File: src/rtl/alu_pkg.sv
// alu_pkg -- encoding shared between the ALU control decoder and the
// execute unit, so both ends agree on op codes and FSM states.
//   alu_op_e      : 4-bit operation code (codes 1010-1111 are illegal)
//   exec_state_e  : execute-unit FSM states
//   is_shift_op() : true for SLL/SRL/SRA
package alu_pkg;

   localparam int ALU_OP_W = 4;
   localparam int SHAMT_W  = 5;

   typedef enum logic [ALU_OP_W-1:0] {
      OP_ADD  = 4'b0000,
      OP_SUB  = 4'b0001,
      OP_AND  = 4'b0010,
      OP_OR   = 4'b0011,
      OP_XOR  = 4'b0100,
      OP_SLL  = 4'b0101,
      OP_SRL  = 4'b0110,
      OP_SRA  = 4'b0111,
      OP_SLT  = 4'b1000,
      OP_SLTU = 4'b1001
   } alu_op_e;

   typedef enum logic [1:0] {
      IDLE  = 2'd0,
      SHIFT = 2'd1,
      DONE  = 2'd2
   } exec_state_e;

   function automatic logic is_shift_op(input logic [ALU_OP_W-1:0] code);
      return (code == OP_SLL) || (code == OP_SRL) || (code == OP_SRA);
   endfunction

endpackage

File: src/rtl/alu_exec_unit_shift_step.sv
// alu_shift_step -- one iteration of the iterative shifter.
// Combinational: shifts i_value by i_amt (0..SHIFT_STEP) bits in the
// direction selected by i_kind. Anything other than SLL/SRA is treated as
// SRL; the caller only ever passes shift ops.
//   i_value : value being shifted
//   i_amt   : bits to shift this step, never larger than SHIFT_STEP
//   i_kind  : OP_SLL / OP_SRL / OP_SRA
//   o_value : shifted value
module alu_shift_step
   import alu_pkg::*;
#(
   parameter int WIDTH      = 32,
   parameter int SHIFT_STEP = 1,
   parameter int AMT_W      = $clog2(SHIFT_STEP + 1)
) (
   input  logic [WIDTH-1:0] i_value,
   input  logic [AMT_W-1:0] i_amt,
   input  alu_op_e          i_kind,
   output logic [WIDTH-1:0] o_value
);

   logic [WIDTH-1:0] w_sll;
   logic [WIDTH-1:0] w_srl;
   logic [WIDTH-1:0] w_sra;

   assign w_sll = i_value << i_amt;
   assign w_srl = i_value >> i_amt;
   assign w_sra = $signed(i_value) >>> i_amt;

   always_comb begin
      case (i_kind)
         OP_SLL:  o_value = w_sll;
         OP_SRA:  o_value = w_sra;
         default: o_value = w_srl;
      endcase
   end

endmodule

File: src/rtl/alu_exec_unit.sv
// alu_exec_unit -- execute-stage responder for the 4-bit ALU control code.
// Takes (op, a, b) over valid/ready, returns result + flags through a
// single-entry output register. Non-shift ops (and zero-amount shifts)
// complete in one cycle; other shifts iterate SHIFT_STEP bits per cycle.
//
// Build option: define ALU_BARREL_SHIFT_EN to replace the iterative shifter
// with a single-cycle combinational barrel shifter (SHIFT state unused,
// SHIFT_STEP ignored). Results are identical; only latency changes.
//
// Ports:
//   clk, rst                  : clock (rising edge), async active-high reset
//   in_valid/in_ready         : request handshake
//   in_aluctrl, in_a, in_b    : op code and operands (in_b[4:0] = shamt)
//   out_valid/out_ready       : result handshake
//   out_result                : result
//   out_zero                  : registered out_result == 0
//   out_illegal               : op code was undefined (result forced to 0)
module alu_exec_unit
   import alu_pkg::*;
#(
   parameter int WIDTH      = 32,
   parameter int SHIFT_STEP = 1
) (
   input  logic                clk,
   input  logic                rst,
   input  logic                in_valid,
   output logic                in_ready,
   input  logic [ALU_OP_W-1:0] in_aluctrl,
   input  logic [WIDTH-1:0]    in_a,
   input  logic [WIDTH-1:0]    in_b,
   output logic                out_valid,
   input  logic                out_ready,
   output logic [WIDTH-1:0]    out_result,
   output logic                out_zero,
   output logic                out_illegal
);

`ifdef ALU_BARREL_SHIFT_EN
   localparam bit BARREL_EN = 1'b1;
`else
   localparam bit BARREL_EN = 1'b0;
`endif
   localparam int AMT_W = $clog2(SHIFT_STEP + 1);

   exec_state_e      r_state, w_state_nxt;
   alu_op_e          r_op, w_op_nxt;
   logic [WIDTH-1:0] r_val, w_val_nxt;
   logic [SHAMT_W-1:0] r_rem, w_rem_nxt;

   logic             r_out_valid;
   logic [WIDTH-1:0] r_result;
   logic             r_zero;
   logic             r_illegal;

   logic             w_accept;
   logic             w_iter;
   logic [SHAMT_W-1:0] w_shamt;
   logic [WIDTH-1:0] w_comb_res;
   logic             w_comb_ill;
   logic [WIDTH-1:0] w_sra;
   logic [WIDTH-1:0] w_step_out;
   logic [AMT_W-1:0] w_k;
   logic             w_load;
   logic [WIDTH-1:0] w_load_res;
   logic             w_load_ill;

   // A new request may enter only when idle and the output slot is free or
   // draining this same cycle.
   assign in_ready = !rst && (r_state == IDLE) && (!r_out_valid || out_ready);
   assign w_accept = in_valid && in_ready;
   assign w_shamt  = in_b[SHAMT_W-1:0];

   // Zero-amount shifts bypass the iterator: the result is just a.
   assign w_iter = !BARREL_EN && is_shift_op(in_aluctrl) && (w_shamt != '0);

   assign w_sra = $signed(in_a) >>> w_shamt;

   // Single-cycle datapath. Shift entries only matter when BARREL_EN or when
   // shamt == 0, in which case in_a is the right answer.
   always_comb begin
      w_comb_res = '0;
      w_comb_ill = 1'b0;
      case (in_aluctrl)
         OP_ADD:  w_comb_res = in_a + in_b;
         OP_SUB:  w_comb_res = in_a - in_b;
         OP_AND:  w_comb_res = in_a & in_b;
         OP_OR:   w_comb_res = in_a | in_b;
         OP_XOR:  w_comb_res = in_a ^ in_b;
         OP_SLL:  w_comb_res = BARREL_EN ? (in_a << w_shamt) : in_a;
         OP_SRL:  w_comb_res = BARREL_EN ? (in_a >> w_shamt) : in_a;
         OP_SRA:  w_comb_res = BARREL_EN ? w_sra : in_a;
         OP_SLT:  w_comb_res = {{(WIDTH-1){1'b0}}, ($signed(in_a) < $signed(in_b))};
         OP_SLTU: w_comb_res = {{(WIDTH-1){1'b0}}, (in_a < in_b)};
         default: w_comb_ill = 1'b1;
      endcase
   end

   // Bits to shift this iteration: min(remaining, SHIFT_STEP).
   assign w_k = (r_rem < SHAMT_W'(SHIFT_STEP)) ? r_rem[AMT_W-1:0] : AMT_W'(SHIFT_STEP);

`ifdef ALU_BARREL_SHIFT_EN
   assign w_step_out = r_val;
`else
   alu_shift_step #(
      .WIDTH      (WIDTH),
      .SHIFT_STEP (SHIFT_STEP),
      .AMT_W      (AMT_W)
   ) u_step (
      .i_value (r_val),
      .i_amt   (w_k),
      .i_kind  (r_op),
      .o_value (w_step_out)
   );
`endif

   // Next-state and output-register load control.
   always_comb begin
      w_state_nxt = r_state;
      w_op_nxt    = r_op;
      w_val_nxt   = r_val;
      w_rem_nxt   = r_rem;
      w_load      = 1'b0;
      w_load_res  = w_comb_res;
      w_load_ill  = w_comb_ill;
      case (r_state)
         IDLE: begin
            if (w_accept) begin
               if (w_iter) begin
                  w_op_nxt    = alu_op_e'(in_aluctrl);
                  w_val_nxt   = in_a;
                  w_rem_nxt   = w_shamt;
                  w_state_nxt = SHIFT;
               end else begin
                  w_load = 1'b1;
               end
            end
         end
         SHIFT: begin
            w_val_nxt = w_step_out;
            w_rem_nxt = r_rem - SHAMT_W'(w_k);
            if (w_rem_nxt == '0) w_state_nxt = DONE;
         end
         DONE: begin
            // Output slot is guaranteed empty here: accept required it free
            // and nothing else can load it while shifting.
            w_load      = 1'b1;
            w_load_res  = r_val;
            w_load_ill  = 1'b0;
            w_state_nxt = IDLE;
         end
         default: w_state_nxt = IDLE;
      endcase
   end

   always_ff @(posedge clk or posedge rst) begin
      if (rst) begin
         r_state     <= IDLE;
         r_op        <= OP_ADD;
         r_val       <= '0;
         r_rem       <= '0;
         r_out_valid <= 1'b0;
         r_result    <= '0;
         r_zero      <= 1'b0;
         r_illegal   <= 1'b0;
      end else begin
         r_state <= w_state_nxt;
         r_op    <= w_op_nxt;
         r_val   <= w_val_nxt;
         r_rem   <= w_rem_nxt;
         if (w_load) begin
            r_out_valid <= 1'b1;
            r_result    <= w_load_res;
            r_zero      <= (w_load_res == '0);
            r_illegal   <= w_load_ill;
         end else if (out_ready) begin
            r_out_valid <= 1'b0;
         end
      end
   end

   assign out_valid   = r_out_valid;
   assign out_result  = r_result;
   assign out_zero    = r_zero;
   assign out_illegal = r_illegal;

endmodule

File: config.mk
export PLATFORM = asap7
export DESIGN_NAME = alu_exec_unit
export DESIGN_NICKNAME = d
export VERILOG_FILES = /design/src/rtl/alu_pkg.sv /design/src/rtl/alu_exec_unit_shift_step.sv /design/src/rtl/alu_exec_unit.sv
export SDC_FILE = /design/constraint.sdc
export NUM_CORES = 1
export LEC_CHECK = 0
export ABC_AREA = 1
export BUFFER_PORTS_ARGS = -buffer_cell BUFx2_ASAP7_75t_R
export CORE_MARGIN = 1
export CORE_UTILIZATION = 50
export CORNER = BC
export CTS_BUF_LIST = BUFx4_ASAP7_75t_R BUFx8_ASAP7_75t_R
export DETAILED_ROUTE_END_ITERATION = 16
export PLACE_DENSITY_LB_ADDON = 0.25
export SYNTH_ARGS = -nofsm -noshare
export SYNTH_HDL_FRONTEND = slang
export SYNTH_SLANG_ARGS = --single-unit
File: constraint.sdc
# times in ps, capacitances in fF
create_clock -name clk -period 420 [get_ports clk]
set_clock_uncertainty 10 [all_clocks]
set_input_delay 0 -clock clk [delete_from_list [all_inputs] [get_ports clk]]
set_output_delay 0 -clock clk [all_outputs]
set_load 10 [all_outputs]
==> results by group, run 1 <==
Outcome
  – Status: finished clean

CTS
  – CTS tree: built
  – Maximum root-to-sink buffer count: 2
  – Cts bufs inserted: 9
  – H-Tree Depth: 3
  – Postcts setup bufs: 0
  – Clock Tree Root: BUFx4
  – Worst-Skew Late Latency: 49 ps
  – Number of clock sinks: 78
  – Clock slew at reported path FFs: around 19 ps

Setup path
  – Crit path buf inv count: 5
  – Critical Path Start Type: flip-flop
  – CP max stage cell: INVx1
  – Cells along the critical path: INVx1 -> BUFx3 -> AND2x2 -> INVx1 -> BUFx3 -> AND2x2 -> INVx1 -> AND3x1 -> AO21x1
  – Crit path max fanout: 26
  – Delay-heaviest family, CP: buffers and inverters
  – Most used cell, CP: INVx1
  – CP max stage delay: between 50 and 60 ps
  – CP startpoint: r_state[1]$_DFFE_PP0P_
  – Crit path DAT: around 370 ps
  – R2R Setup Slk: around 76 ps
  – Worst r2r src: r_state[1]$_DFFE_PP0P_
  – Reg2reg end: out_result[3]$_DFFE_PP0P_
  – Setup Crit Path Kind: flip-flop to flip-flop
  – FF-to-FF path depth: 9
  – Worst EP required: ~440 ps
  – Critical path endpoint category: flip-flop

Timing
  – Fin crit share: approximately four fifths
  – Setup total negative slack: 0 ps
  – Final setup margin: 76.10 ps
  – FMAX: roughly 2900 MHz
  – Setup violators final: 0
  – Final Max Slew Viols: 0
  – Worst Hold Slack: between 2 and 2.5 ps
  – Worst Tran Pin Value: between 100 and 150 ps
  – Post-layout min period: around 340 ps
  – Worst slew margin: around 58%
  – Final hold vios: 0
  – Unrepaired setup endpoints after global routing: no

Hold path
  – WHS Path Cells: 5
  – Worst hold path class: primary input to flip-flop
  – Hold_sp: in_a[8]
  – Worst Hold End: r_val[8]$_DFFE_PP0P_

Cells and area
  – Share of cells above drive strength 1: between 20% and 30%
  – Final Net Count: 1947
  – Fill cell count: about 2k
  – Diode count: 0
  – Post-route cell area: 195.6 µm²
  – Final core occ: a little under three fifths
  – Area Overhead vs Synth: 12.33%
  – Post-route insts no fill: between 2k and 2.5k

Global routing
  – First-pass GRT wire length: between 7 and 8 mm
  – Vias in the first global route: about 14k
  – Largest net degree at the start of global routing: between 70 and 80
  – GRT Total Usage: 14.44%
  – Gr ovfl total: 0

Routing
  – Wirelength, routed: slightly above 5 mm
  – TritonRoute pass-1 iters: 4
  – Antenna viol nets, final: 0
  – Drt drc: 0
  – Vias per cell: between 7 and 8
  – WL/cell: around 2.6 µm
  – DR iter-0 viols: 373
  – Vias: roughly 16k

Power
  – VDD IR max: about 0.0047 V
  – Total chip power: roughly 2.2 mW
  – Leak: 113.3 nW
  – Pwr/cell area: ~11000 nW/µm²

Placement
  – Dpl cell area: between 150 and 200 µm²
  – PortBufs: about 110
  – GPL Wtd Cong: roughly 0.63
  – Post-Place Cells: around 1.9k
  – Post-DP HPWL: a little over 4 mm
  – Pre-CTS setup slack: 82.25 ps

Synthesis
  – Sequential fraction of the synthesis area: about 17%
  – Largest family of logic cells by synthesized area: simple AND/OR/NAND/NOR gates
  – Ys Warns: 1
  – Netlist cell types: 42
  – Dominant synthesized flop cell: DFFASRHQNx1
  – Synth Cell Area: around 170 µm²
  – Compound-Gate Fraction of Synth Area: around a third
  – Ys async rst share: between 90% and 100%
  – Simple-Gate Fraction of Synth Area: between 30% and 40%
  – Post-Syn Instances: ~1.6k
  – Xor/xnor cell area share of the yosys netlist: around 4.3%
  – Syn_area_per_cell: around 0.11 µm²
  – Post-synthesis adder-cell area fraction: about 1.0%
  – Yosys reg bits: 78

Flow run
  – Max-cap violations: 0

Die
  – FP Rows: 68
  – Die height: slightly above 20 µm
  – Chip width: between 20 and 25 µm
  – Total die area: about 430 µm²
  – Core box area: between 300 and 400 µm²
  – Ports: around 110
  – Starting density of the core: 50.90%
routing by layer:
metal | wire, µm | GRT usage, %
M2 | 1720 | 33.54
M3 | 2567 | 30.28
M4 | 718 | 3.404
M5 | 142 | 2.601
M6 | 0 | 0
M7 | 0 | 0
how the worst max path moves through the flow:
stage	end	cells after the start
2_1_floorplan	r_val[16]$_DFFE_PP0P_	12
4_1_cts	out_result[3]$_DFFE_PP0P_	9
6_report	out_result[3]$_DFFE_PP0P_	9
5_1_grt	out_result[3]$_DFFE_PP0P_	9
3_3_place_gp	out_zero$_DFFE_PP0P_	15
3_5_place_dp	out_zero$_DFFE_PP0P_	21
cell type report:
class	count	area (µm²)	area share (%)
sequential	78	29.57	15.12
timing repair buffer	248	18.41	9.416
tie	78	3.412	1.744
tap	136	3.966	2.028
clock inverter	3	0.2041	0.1044
multi-input combinational	1208	127.2	65.02
inverter	249	11.30	5.778
clock buffer	13	1.545	0.7902
cell usage after synthesis (17+ instances only):
cell	n	area (µm²)
INVx2	17	0.9914
AO21x1	128	11.20
AND3x1	53	4.636
OA21x2	57	5.817
AND2x2	77	6.736
NOR2x1	172	15.05
AO221x1	26	3.791
INVx1	228	9.973
OAI21x1	146	17.03
BUFx3	17	1.487
NAND3x1	25	4.010
NAND2x1	205	17.93
XNOR2x2	20	3.208
DFFASRHQNx1	78	29.57
AOI21x1	131	15.28
NAND2x2	19	2.770
BUFx2	43	3.135
AO32x1	17	1.983
XOR2x2	24	3.849
cells in the final DEF, fill, tap and decap left out, drive strengths merged, types with 3 or more instances in the layout:
cell	count
OR4	7
FA	3
OR2	15
XOR2	26
OA21	57
OAI21	146
NOR3	10
AND2	82
INV	252
AO21	130
BUF	261
NAND2	224
MAJ	9
OA211	13
AO32	17
AO221	26
OAI22	4
TIEHI	78
NAND3	25
NOR2	187
AND3	53
DFFASRHQN	78
AND4	12
AOI221	3
XNOR2	20
AOI21	131
what timing repair did:
action	in CTS	in global routing
resized for setup	0	0
endpoints found under the hold margin	122	1
hold buffers	121	1
worst reg2reg max path, stage delays in order (launching register included):
cell and delay (ps):
DFFASRHQNx1 47, INVx1 9, BUFx3 26, AND2x2 22
INVx1 16, BUFx3 34, AND2x2 61, INVx1 64
AND3x1 29, AO21x1 12
cell families (layout without fill, tap and decap cells):
group	count (synthesis)	in the layout
buf+inv	320	513
compound gates	532	532
xor+xnor	46	46
other cells	1	78
simple gates	618	618
fa+ha+maj	12	12
flops	78	78
power by group:
part	switching (mW)	internal [mW]
Combinational	0.915	0.597
Sequential	0.104	0.431
Clock	0.100	0.0916
state kept, by name (all words and copies together) (netlist names):
| signal | flops |
|---|---|
| r_op | 4 |
| r_state | 2 |
| r_val | 32 |
| out_valid | 1 |
| out_zero | 1 |
| out_result | 32 |
| r_rem | 5 |
| out_illegal | 1 |
No activity file was read; power rests on OpenSTA's default activity.
==> inputs of run 2 (changes only) <==
clock period = 275 ps   (was 420 ps; I/O delays follow)
==> run 2 against run 1 <==
  * Flip-flop and latch count did not move
  * Die area unchanged
  * Global-route usage hardly changed
  * First-iteration DRC count shrank 11%
  * Power up 56%
  * Sequential power increased by 47%
  * Cell count rose by 11%
  * Worst hold slack lost 2.0 ps
  * Utilization is 5.9 points higher
  * Cell area grew 10%
  * Critical path type is now primary input to flip-flop
  * Largest cell class unchanged
  * Largest power group unchanged
==> results by group, run 2 (synthesis results as in run 1) <==
Global routing
  – Gr ovfl total: 0
  – First-pass GRT wire length: 7.788 mm
  – Vias in the first global route: between 10k and 15k
  – GRT Total Usage: 14.48%
  – Largest net degree at the start of global routing: 66

Routing
  – Routed M4 length: approximately 640 µm
  – Vias per cell: 7.305
  – Drt drc: 0
  – M2 Wirelength: 1.711 mm
  – TritonRoute pass-1 iters: 4
  – WL/cell: about 2.3 µm
  – DR iter-0 viols: approximately 330
  – Wirelength, routed: ~5.2 mm
  – M3 WL post-DR: between 2 and 3 mm
  – Antenna viol nets, final: 0
  – Vias: between 15k and 20k

CTS
  – Number of clock sinks: between 70 and 80
  – Maximum root-to-sink buffer count: 2
  – Worst-Skew Late Latency: just under 50 ps
  – Cts bufs inserted: 9
  – CTS tree: built
  – Clock slew at reported path FFs: roughly 19 ps
  – Clock Tree Root: BUFx4
  – H-Tree Depth: 3

Power
  – VDD IR max: 0.008345 V
  – Pwr/cell area: approximately 16000 nW/µm²
  – Leak: about 130 nW
  – Total chip power: about 3.5 mW

Setup path
  – Critical Path Start Type: primary input
  – Worst EP required: around 300 ps
  – Setup Crit Path Kind: primary input to flip-flop
  – Critical path endpoint category: flip-flop
  – R2R Setup Slk: about 4.2 ps
  – Crit path max fanout: 3
  – Crit path DAT: 297 ps

Cells and area
  – Most common cell after layout, fill and taps aside: BUFx3
  – Final core occ: 63.06%
  – Diode count: 0
  – Final Net Count: 2171
  – Share of cells above drive strength 1: a little over a third
  – Commonest non-fill, non-tap cells in the layout: BUFx3 (258), INVx1 (226), BUFx2 (207)
  – Area Overhead vs Synth: 23.89%

Placement
  – Post-DP HPWL: about 4.3 mm
  – PortBufs: ~110
  – GPL Wtd Cong: around 0.67
  – Pre-CTS setup slack: -34.27 ps

Timing
  – Final Max Slew Viols: 0
  – Worst Tran Pin Value: between 150 and 200 ps
  – Fin crit share: 99.16%
  – FMAX: between 3000 and 4000 MHz
  – Setup violators final: 0
  – Worst slew margin: between 50 and 60%
  – Final hold vios: 0
  – Final setup margin: 2.309 ps
  – Setup total negative slack: 0 ps
  – Unrepaired setup endpoints after global routing: yes
  – Post-layout min period: between 200 and 300 ps

Die
  – Core box area: around 340 µm²
  – Total die area: ~430 µm²
  – Die height: between 20 and 25 µm
  – Chip width: roughly 21 µm
  – Starting density of the core: 50.90%
  – FP Rows: 68
  – Ports: around 110

Hold path
  – Worst hold path class: primary input to async pin

Outcome
  – Status: finished clean

Flow run
  – Max-cap violations: 0
-- run 2: cell count changes in the layout (fill, tap and decap cells not counted), sizes merged --
cell  previous run  this run
INV            252       255
BUF            261       482
-- run 2: repair_timing --
action,4_1_cts,5_1_grt
resized for setup,0,1
endpoints found under the setup margin,0,3
setup buffers,0,4
hold endpoints to repair,56,4
hold buffers,96,4
-- run 2: path summary, 6_finish.rpt --
path                                         endpoint              startpoint  cells past startpoint
setup / recovery                 out_zero$_DFFE_PP0P_                in_a[24]                     22
hold / removal             out_result[26]$_DFFE_PP0P_                     rst                      6
setup reg to reg                r_val[22]$_DFFE_PP0P_  r_state[0]$_DFFE_PP0P_                     10
hold reg to reg                  r_rem[0]$_DFFE_PP0P_    r_rem[0]$_DFFE_PP0P_                      1
max in group asynchronous        r_val[3]$_DFFE_PP0P_                     rst                      6
min in group clk                 r_rem[4]$_DFFE_PP0P_                 in_b[4]                      5
-- run 2: worst max-delay path: stages --
cell	delay, ps
BUFx2	11
BUFx2	16
INVx2	7
NAND2x1	9
NAND2x1	14
NAND2x1	12
INVx1	7
AND2x2	16
NAND2x1	11
NOR2x1	11
OAI21x1	12
AO221x1	22
OA211x2	28
FAx1	16
INVx1	10
AND3x1	13
AO221x1	24
OAI21x1	15
NAND3x1	10
NOR2x1	11
NAND3x1	9
OAI21x1	10
-- run 2: area by class of cell --
class                      count  area, µm²
multi-input combinational   1208      127.3
fill                        1946      126.3
timing repair buffer         472      38.68
sequential                    78      29.57
inverter                     249      11.33
tap                          136      3.966
tie                           78      3.412
clock buffer                  10      1.021
clock inverter                 6     0.4520
-- run 2: routing by layer --
layer,vias up,share of wire [%],GRT usage (%)
M1,6181,-,-
M2,8797,33,32.86
M3,1233,52,31.22
M4,131,12,2.759
M5,0,3.2,2.979
M6,0,0,0
M7,-,0,0
-- run 2: where the power goes --
part / internal, mW / switching [mW]
logic: 1.01 / 1.44
registers: 0.658 / 0.132
clock network: 0.0981 / 0.162
-- run 2: metrics by stage --
| stage | cells | hold WS (ps) | instance area (µm²) |
|---|---|---|---|
| 3_3_place_gp | 2117 | -0.7999 | 206.6 |
| 6_report | 2237 | 0.2045 | 215.7 |
| 2_1_floorplan | 1684 | -14.34 | 177.9 |
| 3_5_place_dp | 2117 | -0.05486 | 206.6 |
| 5_1_grt | 2237 | 0.06681 | 215.7 |
| 4_1_cts | 2229 | 0.001603 | 215.1 |
==> inputs of run 3 (changes only) <==
SYNTH_HIERARCHICAL = 1   (was not set)
SYNTH_MINIMUM_KEEP_SIZE = 0   (was not set)
==> run 3 against run 2 <==
  * The flow now finishes with violations (negative setup slack)
  * Sequential power barely moved
  * Register-to-register slack barely moved
  * Worst hold slack improved by 1.5 ps
  * Non-clock buffer count rose by 32
  * Area after synthesis rose by 12%
  * Maximum frequency fell by 0.89%
  * Cell count rose by 10%
  * Utilization fell by 0.45 points
  * Power rose by 26%
  * Cell area rose by 11%
  * Critical endpoint unchanged
==> results by group, run 3 <==
Outcome
  – Status: finished, violations left
  – Failing checks: negative setup slack

CTS
  – Number of clock sinks: 78
  – Worst-Skew Late Latency: a little under 50 ps
  – Maximum root-to-sink buffer count: 2
  – H-Tree Depth: 3
  – Clock Tree Root: BUFx4
  – Cts bufs inserted: 9
  – Clock slew at reported path FFs: ~19 ps
  – CTS tree: built

Global routing
  – GRT Total Usage: roughly 15%
  – Vias in the first global route: about 16k
  – Gr ovfl total: 0
  – First-pass GRT wire length: ~8.7 mm
  – Largest net degree at the start of global routing: 79

Synthesis
  – Dominant synthesized flop cell: DFFASRHQNx1
  – Syn_area_per_cell: ~0.11 µm²
  – Top cells by count, synth: INVx1 (278), NAND2x1 (267), AOI21x1 (206), NOR2x1 (190), OAI21x1 (167)
  – Yosys reg bits: 78
  – Post-Syn Instances: 1822
  – Largest area contributor in the netlist: DFFASRHQNx1
  – Area share of the largest cell type after synthesis: between 10% and 20%
  – Netlist cell types: 41
  – Sequential fraction of the synthesis area: about 15%
  – Synth Cell Area: 194.5 µm²
  – Ys Warns: 33
  – Ys async rst share: 100.0%
  – Most common cell in the netlist: INVx1
  – Area contributors post-synth: DFFASRHQNx1 (15%), AOI21x1 (12%), NAND2x1 (12%)

Timing
  – Post-layout min period: 275.1 ps
  – Fin crit share: 100.0%
  – Final setup margin: -0.1281 ps
  – Setup violators final: 1
  – Worst Tran Pin Value: 110.9 ps
  – Final hold vios: 0
  – Final Max Slew Viols: 0
  – Unrepaired setup endpoints after global routing: yes
  – Worst slew margin: 65.33%
  – FMAX: 3635 MHz

Cells and area
  – Final core occ: between 60% and 70%
  – Most common cell after layout, fill and taps aside: BUFx3
  – Post-route insts no fill: 2471
  – Fill cell count: 2215
  – Post-route cell area: 239.2 µm²
  – Final Net Count: between 2k and 2.5k
  – Commonest non-fill, non-tap cells in the layout: BUFx3 (322), INVx1 (271), NAND2x1 (257)
  – Diode count: 0
  – Area Overhead vs Synth: 23.01%
  – Share of cells above drive strength 1: roughly 34%

Routing
  – TritonRoute pass-1 iters: 4
  – Antenna viol nets, final: 0
  – Wirelength, routed: slightly below 6 mm
  – WL/cell: ~2.4 µm
  – Drt drc: 0
  – DR iter-0 viols: between 200 and 300
  – Vias per cell: 7.334
  – Vias: roughly 18k

Placement
  – Post-Place Cells: 2377
  – Pre-CTS setup slack: -58.55 ps
  – Dpl cell area: 231.1 µm²
  – PortBufs: 107
  – GPL Wtd Cong: 0.6523
  – Post-DP HPWL: roughly 4.9 mm

Setup path
  – Setup Crit Path Kind: primary input to flip-flop
  – Critical Path Start Type: primary input
  – Crit path max fanout: 2
  – Critical path endpoint category: flip-flop
  – Crit path DAT: roughly 310 ps
  – Worst EP required: 309 ps

Die
  – FP Rows: 72
  – Die height: between 20 and 25 µm
  – Core box area: 382.1 µm²
  – Starting density of the core: about half
  – Ports: 108
  – Chip width: 21.72 µm
  – Total die area: roughly 470 µm²

Power
  – VDD IR max: between 0.008 and 0.009 V
  – Pwr/cell area: 18440 nW/µm²
  – Total chip power: ~4.4 mW
  – Leak: about 150 nW

Hold path
  – Worst hold path class: primary input to flip-flop

Flow run
  – Max-cap violations: 0
==> run 3: cells by family (layout without fill, tap and decap cells) <==
family / Yosys count / count (layout) / synth area share [%]
AO/OA/AOI/OAI: 599 / 599 / 34.31
buffers and inverters: 382 / 810 / 10.94
adder cells (fa/ha/maj): 19 / 19 / 1.394
XOR/XNOR: 55 / 55 / 4.543
AND/OR/NAND/NOR: 688 / 688 / 33.59
flip-flops: 78 / 78 / 15.20
other: 1 / 78 / 0.02249
==> run 3: timing repair <==
item,CTS,global route
endpoints found under the hold margin,111,5
endpoints found under the setup margin,1,6
cloned,0,1
pin swaps,14,33
gates resized for setup,3,21
hold buffers,59,5
setup buffers,4,13
==> run 3: path summary, 6_finish.rpt <==
path / cells past startpoint / endpoint / slack, ps / start
worst max register to register: 12 / r_val[6]$_DFFE_PP0P_ / 4 / out_valid$_DFFE_PP0P_
worst max-delay path: 21 / out_zero$_DFFE_PP0P_ / -0.1 / in_a[13]
worst min-delay path: 6 / r_val[20]$_DFFE_PP0P_ / 2 / in_a[20]
worst min register to register: 1 / r_op[3]$_DFFE_PP0P_ / 31 / r_op[3]$_DFFE_PP0P_
min in group asynchronous: 6 / out_result[15]$_DFFE_PP0P_ / 4 / rst
max in group asynchronous: 6 / out_result[31]$_DFFE_PP0P_ / 212 / rst
==> run 3: worst max-delay path, cell delays in order <==
cell     delay, ps
BUFx2           15
BUFx2           17
BUFx3           14
INVx1            7
NOR2x1          11
AOI21x1         14
OAI21x1         12
AOI21x1         14
OAI21x1         11
OAI21x1         12
OA211x2         24
FAx1            16
OR5x1           33
OA211x2         28
AND2x4          14
OAI21x1          6
AOI21x1         10
NAND3x1         13
NOR3x1          13
NAND3x1         13
OAI21x1          7
==> run 3: cell type report <==
cell class | count | area [µm²] | share of cell area [%]
multi-input combinational | 1361 | 144.5 | 60.40
timing repair buffer | 504 | 43.01 | 17.98
sequential | 78 | 29.57 | 12.36
inverter | 290 | 13.01 | 5.436
tap | 144 | 4.199 | 1.755
tie | 78 | 3.412 | 1.426
clock buffer | 11 | 1.123 | 0.4693
clock inverter | 5 | 0.4228 | 0.1767
==> run 3: per-layer routing <==
metal / GRT usage, % / routed length (µm) / share of wire [%]
M2: 33.05 / 1979 / 34
M3: 31.99 / 3017 / 52
M4: 2.485 / 666 / 11
M5: 2.852 / 170 / 2.9
M6: 0 / 0 / 0
M7: 0 / 0 / 0
==> run 3: metrics by stage <==
stage / hold WS, ps / TNS (ps)
floorplan: -7.085 / -81.25
global placement: 12.60 / -109.2
detailed placement: 12.28 / -121.9
CTS: 0.08570 / 0
global route: 0.2479 / -4.364
finish: 1.680 / -0.1281
==> run 3: where the power goes <==
part	switching [mW]	leakage, nW	internal, mW
Sequential	0.107	8.89	0.684
Clock	0.161	1.15	0.106
Combinational	2.00	137	1.35
